===== config.mk =====
export PLATFORM = ihp-sg13g2
export DESIGN_NAME = byte_unit_pipe
export DESIGN_NICKNAME = d
export VERILOG_FILES = /design/src/rtl/byte_unit_pipe.sv
export SDC_FILE = /design/constraint.sdc
export NUM_CORES = 2
export LEC_CHECK = 0
export BUFFER_PORTS_ARGS = -buffer_cell sg13g2_buf_2
export CAP_MARGIN = 20
export CORE_UTILIZATION = 25
export CTS_CLUSTER_DIAMETER = 100
export CTS_CLUSTER_SIZE = 5
export DETAILED_ROUTE_END_ITERATION = 6
export GPL_ROUTABILITY_DRIVEN = 0
export GPL_TIMING_DRIVEN = 0
export PLACE_DENSITY_LB_ADDON = 0.15
export SLEW_MARGIN = 20
export SYNTH_ARGS = -nofsm -noshare
export SYNTH_HDL_FRONTEND = slang
export SYNTH_SLANG_ARGS = --single-unit

===== constraint.sdc =====
create_clock -name clk -period 2.81 [get_ports clk]
set_input_delay 0.1405 -clock clk [delete_from_list [all_inputs] [get_ports clk]]
set_output_delay 0.1405 -clock clk [all_outputs]
set_load 0.05 [all_outputs]

===== src/rtl/byte_unit_pipe.sv =====
// byte_unit_pipe: byte-class execution unit (cntb, avgb, absdb, sumbh) with a
// valid-tagged LATENCY-deep result pipeline, selective flush and a forwarding
// packet {result, unit id, wr_en, rt}.
// Optional: define BYTE_UNIT_SADB_EN to enable the sadbh opcode.
module byte_unit_pipe #(
   parameter int unsigned DATA_W      = 128,
   parameter int unsigned LATENCY     = 4,
   parameter int unsigned FLUSH_DEPTH = 1,
   parameter int unsigned UNIT_ID     = 4,
   parameter int unsigned RT_W        = 7
) (
   input  logic                      clk,
   input  logic                      reset,
   input  logic                      flush,
   input  logic                      in_valid,
   input  logic [10:0]               opcode,
   input  logic [DATA_W-1:0]         data_ra,
   input  logic [DATA_W-1:0]         data_rb,
   input  logic [RT_W-1:0]           addr_rt,
   output logic                      out_valid,
   output logic [DATA_W+4+RT_W-1:0]  out_data,
   output logic [LATENCY*RT_W-1:0]   stage_rt,
   output logic [LATENCY-1:0]        stage_wr,
   output logic                      busy
);

   localparam int unsigned PKT_W = DATA_W + 4 + RT_W;
   localparam int unsigned NB    = DATA_W / 8;
   localparam int unsigned NW    = DATA_W / 32;

   localparam logic [10:0] OP_CNTB  = 11'b01010110100;
   localparam logic [10:0] OP_AVGB  = 11'b00011010011;
   localparam logic [10:0] OP_ABSDB = 11'b00001010011;
   localparam logic [10:0] OP_SUMBH = 11'b01001010011;
`ifdef BYTE_UNIT_SADB_EN
   localparam logic [10:0] OP_SADBH = 11'b00101010011;
`endif

   logic [DATA_W-1:0]              res_c;
   logic                           wr_c;
   logic [PKT_W-1:0]               pkt_c;
   logic [LATENCY-1:0]             valid_d, valid_q;
   logic [LATENCY-1:0][PKT_W-1:0]  pkt_d, pkt_q;
   logic                           busy_q;

   function automatic logic [7:0] popcnt8(input logic [7:0] x);
      logic [7:0] n;
      n = '0;
      for (int i = 0; i < 8; i++) n = n + 8'(x[i]);
      return n;
   endfunction

   // Rounding average at 9 bits so 0xFF+0xFF+1 cannot wrap.
   function automatic logic [7:0] avg8(input logic [7:0] a, input logic [7:0] b);
      logic [8:0] s;
      s = 9'(a) + 9'(b) + 9'd1;
      return s[8:1];
   endfunction

   function automatic logic [7:0] absd8(input logic [7:0] a, input logic [7:0] b);
      return (a >= b) ? (a - b) : (b - a);
   endfunction

   function automatic logic [15:0] sum4(input logic [31:0] x);
      return 16'(x[31:24]) + 16'(x[23:16]) + 16'(x[15:8]) + 16'(x[7:0]);
   endfunction

`ifdef BYTE_UNIT_SADB_EN
   function automatic logic [15:0] sad4(input logic [31:0] a, input logic [31:0] b);
      logic [15:0] s;
      s = '0;
      for (int i = 0; i < 4; i++) s = s + 16'(absd8(a[8*i +: 8], b[8*i +: 8]));
      return s;
   endfunction
`endif

   // Stage-1 datapath: decode opcode and compute the lane result.
   always_comb begin
      res_c = '0;
      wr_c  = 1'b0;
      case (opcode)
         OP_CNTB: begin
            wr_c = 1'b1;
            for (int b = 0; b < NB; b++) res_c[8*b +: 8] = popcnt8(data_ra[8*b +: 8]);
         end
         OP_AVGB: begin
            wr_c = 1'b1;
            for (int b = 0; b < NB; b++) res_c[8*b +: 8] = avg8(data_ra[8*b +: 8], data_rb[8*b +: 8]);
         end
         OP_ABSDB: begin
            wr_c = 1'b1;
            for (int b = 0; b < NB; b++) res_c[8*b +: 8] = absd8(data_ra[8*b +: 8], data_rb[8*b +: 8]);
         end
         OP_SUMBH: begin
            wr_c = 1'b1;
            for (int w = 0; w < NW; w++)
               res_c[32*w +: 32] = {sum4(data_rb[32*w +: 32]), sum4(data_ra[32*w +: 32])};
         end
`ifdef BYTE_UNIT_SADB_EN
         OP_SADBH: begin
            wr_c = 1'b1;
            for (int w = 0; w < NW; w++)
               res_c[32*w +: 32] = {16'h0000, sad4(data_ra[32*w +: 32], data_rb[32*w +: 32])};
         end
`endif
         default: ;
      endcase
      pkt_c = (in_valid && wr_c) ? {res_c, 3'(UNIT_ID), 1'b1, addr_rt} : '0;
   end

   // Pipeline next state: shift, with the FLUSH_DEPTH youngest in-flight stages squashed.
   always_comb begin
      valid_d    = '0;
      pkt_d      = '0;
      valid_d[0] = in_valid;
      pkt_d[0]   = pkt_c;
      for (int unsigned k = 1; k < LATENCY; k++) begin
         if (flush && (k <= FLUSH_DEPTH)) begin
            valid_d[k] = 1'b0;
            pkt_d[k]   = '0;
         end else begin
            valid_d[k] = valid_q[k-1];
            pkt_d[k]   = pkt_q[k-1];
         end
      end
   end

   // Stage registers; reset overrides flush.
   always_ff @(posedge clk) begin
      if (reset) begin
         valid_q <= '0;
         pkt_q   <= '0;
         busy_q  <= 1'b0;
      end else begin
         valid_q <= valid_d;
         pkt_q   <= pkt_d;
         busy_q  <= |valid_d;
      end
   end

   // Per-stage hazard view for the issue logic.
   always_comb begin
      stage_wr = '0;
      stage_rt = '0;
      for (int k = 0; k < LATENCY; k++) begin
         stage_wr[k]                = valid_q[k] & pkt_q[k][RT_W];
         stage_rt[k*RT_W +: RT_W]   = pkt_q[k][RT_W-1:0];
      end
   end

   assign out_valid = valid_q[LATENCY-1];
   assign out_data  = pkt_q[LATENCY-1];
   assign busy      = busy_q;

endmodule


==> results_dict.tcl <==
set metrics [dict create \
    syn2layout_area_growth_pct 18.3 \
    fin_crit_sh 0.970 \
    ir_drop_uv 8540 \
    clkTransAtPathRegs_ns 0.02 \
    drv_fanout 2 \
    overflow 0 \
    layout_commonest_cell "buf_1" \
    total_power_w 0.0250 \
    worstPathMaxFanout 8 \
    via_per_inst 5.97 \
    clockBufferDepth 3 \
    io_buffer_count 220 \
    failed_checks "fanout limit" \
    status "finished with violations" \
    setup_viol 0 \
    hp-class "in2reg" \
    wirelength_mm 268 \
    synth_top_area_share 0.344 \
    die_area_mm2 0.353 \
    clock_sinks 549 \
    syn_area_mm2 0.0781 \
    fin_area_mm2 0.0924 \
    drv_slew 0 \
    power_leakage_nw 14000 \
    start_kind "primary input" \
    tap_cells 0 \
    yosysWarnings 1 \
    ys_seq_elements 549 \
    start_util 0.252 \
    crit_family "buffers and inverters" \
    netlist-cell-type-count 37 \
    hpwl_mm 226 \
    rsz0062_at_grt "false" \
    fp-row-count 147 \
    tightest_slew_ns 0.737 \
    dr_wl_metal3_mm 129 \
    crit_type "in2reg" \
    wl_metal2_mm 126 \
    max_stage_delay_ns 0.34 \
    antenna_found_initial 34 \
    synthMuxAreaShare 0.0142 \
    drc 0 \
    final_cell_mix "buf_1, nor2_1, xnor2_1" \
    synth_area_leader_cell "dfrbpq_1" \
    synthTopCellsByArea "dfrbpq_1, xnor2_1, buf_1, o21ai_1, nor2_1" \
    grt_first_pass_wirelength_mm 361 \
    drt-wirelength-per-cell_um 37.6 \
    final.setup_skew_ns 0.0179 \
    max_cap_violations 0 \
    period_needed_ns 2.73 \
    grt_max_degree 17 \
    h-tree-depth 4 \
    critPathArrivalTime_ns 2.92 \
    wl_metal4_mm 11.5 \
    crit_slowest_cell "buf_2" \
    finish.utilization 0.298 \
    final_antenna_net_count 0 \
    grt_pass1_vias 41700 \
    ios 451 \
    synth_comb_area_leader "simple AND/OR/NAND/NOR gates" \
    yosysSeqAreaShare 0.344 \
    path_cells "buf_2 > inv_1 > nor4_1 > nand4_1 > buf_1 > nor2_2 > and2_1 > buf_1 > buf_1 > buf_2 > buf_1 > buf_2 > a22oi_1 > a21oi_1" \
    cts_tree "done" \
    drive_gt1_frac 0.0705 \
    finalNetCount 7385 \
    crit_top_cell "buf_1" \
    drt_first_pass_iters 5 \
    numCtsBuffers 129 \
    path_buf_inv 8 \
    grt_usage 0.0952 \
    die_y_um 594 \
    drt_iter0_drc 2811 \
    synth_compound_area_frac 0.175 \
    required_ns 3.00 \
    syn-mean-instance-area_um2 13.2 \
    powerDensity_mw_per_mm2 270 \
    dieWidth_um 594 \
    vias 42500 \
    hold_viol 0 \
    slew_headroom 0.706 \
    max_freq_mhz 367 \
    clk_latency_ns 0.38 \
    synth-xor-area-share 0.131 \
    core-area_mm2 0.310 \
    synthSimpleGateAreaFrac 0.241 \
    crit_path_end_kind "flip-flop" \
    synth_cells 5914 \
    ctsRootBufferMaster "buf_16" \
    placed_cell_area_mm2 0.0861 \
]
[per-layer routing]
metal | vias to the layer above | track usage | part of all wire
Metal5 | - | 0.00103 | 0.0046
Metal4 | 63 | 0.00517 | 0.043
Metal3 | 1279 | 0.168 | 0.48
Metal2 | 19600 | 0.210 | 0.47
Metal1 | 21600 | - | -
[path summary, 6_finish.rpt]
kind | from | endpoint | slack (ns) | depth (start not counted)
max reg2reg | pkt_d[455] | out_data[38] | 2.07 | 1
min | data_rb[95] | pkt_q[106] | 0.11 | 5
min reg2reg | pkt_q[55] | pkt_d[333] | 0.24 | 1
max | opcode[4] | pkt_q[15] | 0.08 | 14
[per-stage QoR]
step / std cells / setup TNS [ns] / setup WS [ns] / hold slack [ns]
floorplan: 6463 / 0 / 0.384 / 0.227
global placement: 6683 / -69.79 / -1.90 / 0.246
detailed placement: 6965 / -107.29 / -2.41 / 0.246
CTS: 7109 / -0.00314 / -0.00314 / 0.0115
global route: 7113 / 0 / 0.00904 / 0.0141
finish: 7120 / 0 / 0.0833 / 0.112
[cell type report]
class                      instances  area (µm²)
sequential                       549       26900
antenna                            9        49.0
buffer                           808        6260
multi-input combinational       4342       43800
fill                           21300      218000
inverter                         211        1150
clock buffer                     130        5880
timing repair buffer             515        4310
tie                              551        4000
clock inverter                     5        32.7
[logic make-up (layout without fill, tap and decap cells)]
logic type,after synthesis,count (layout)
AND/OR/NAND/NOR,2219,2219
AO/OA/AOI/OAI,1358,1358
buffers and inverters,1021,1669
XOR/XNOR,704,704
flip-flops,549,549
multiplexers,61,61
other,2,560
[repair_timing]
item                                    in CTS  in global routing
setup buffers                                2                  2
hold buffers                                 9                  0
endpoints found under the setup margin      95                 55
pin swaps                                    3                  2
endpoints found under the hold margin       10                  0
resized for setup                           35                 16
[Yosys cell counts (all sizes together)]
master / instances
buf: 810
a22oi: 140
and2: 251
mux2: 61
nand2b: 122
xnor2: 562
o21ai: 549
nor3: 126
and3: 26
nor2: 571
nand3b: 22
or2: 68
inv: 211
nor4: 35
tielo: 1
dfrbpq: 549
nand4: 29
nand3: 130
or4: 7
tiehi: 1
and4: 7
xor2: 142
a221oi: 106
or3: 16
a21o: 137
nand2: 421
nor2b: 388
a21oi: 426
[registers in the layout, summed over array words and instances, names as in the netlist]
name and cells:
out_data 136, pkt_q 129, valid_q 4, pkt_d 258, busy 1, stage_rt 21
[report_power, final]
group	internal (W)	switching [W]	total, W
Sequential	0.0106	0.000000551	0.0106
Clock	0.00667	0.00288	0.00956
Combinational	0.00189	0.00290	0.00479
Total	0.0192	0.00578	0.0250
No activity file was read; power rests on OpenSTA's default activity.
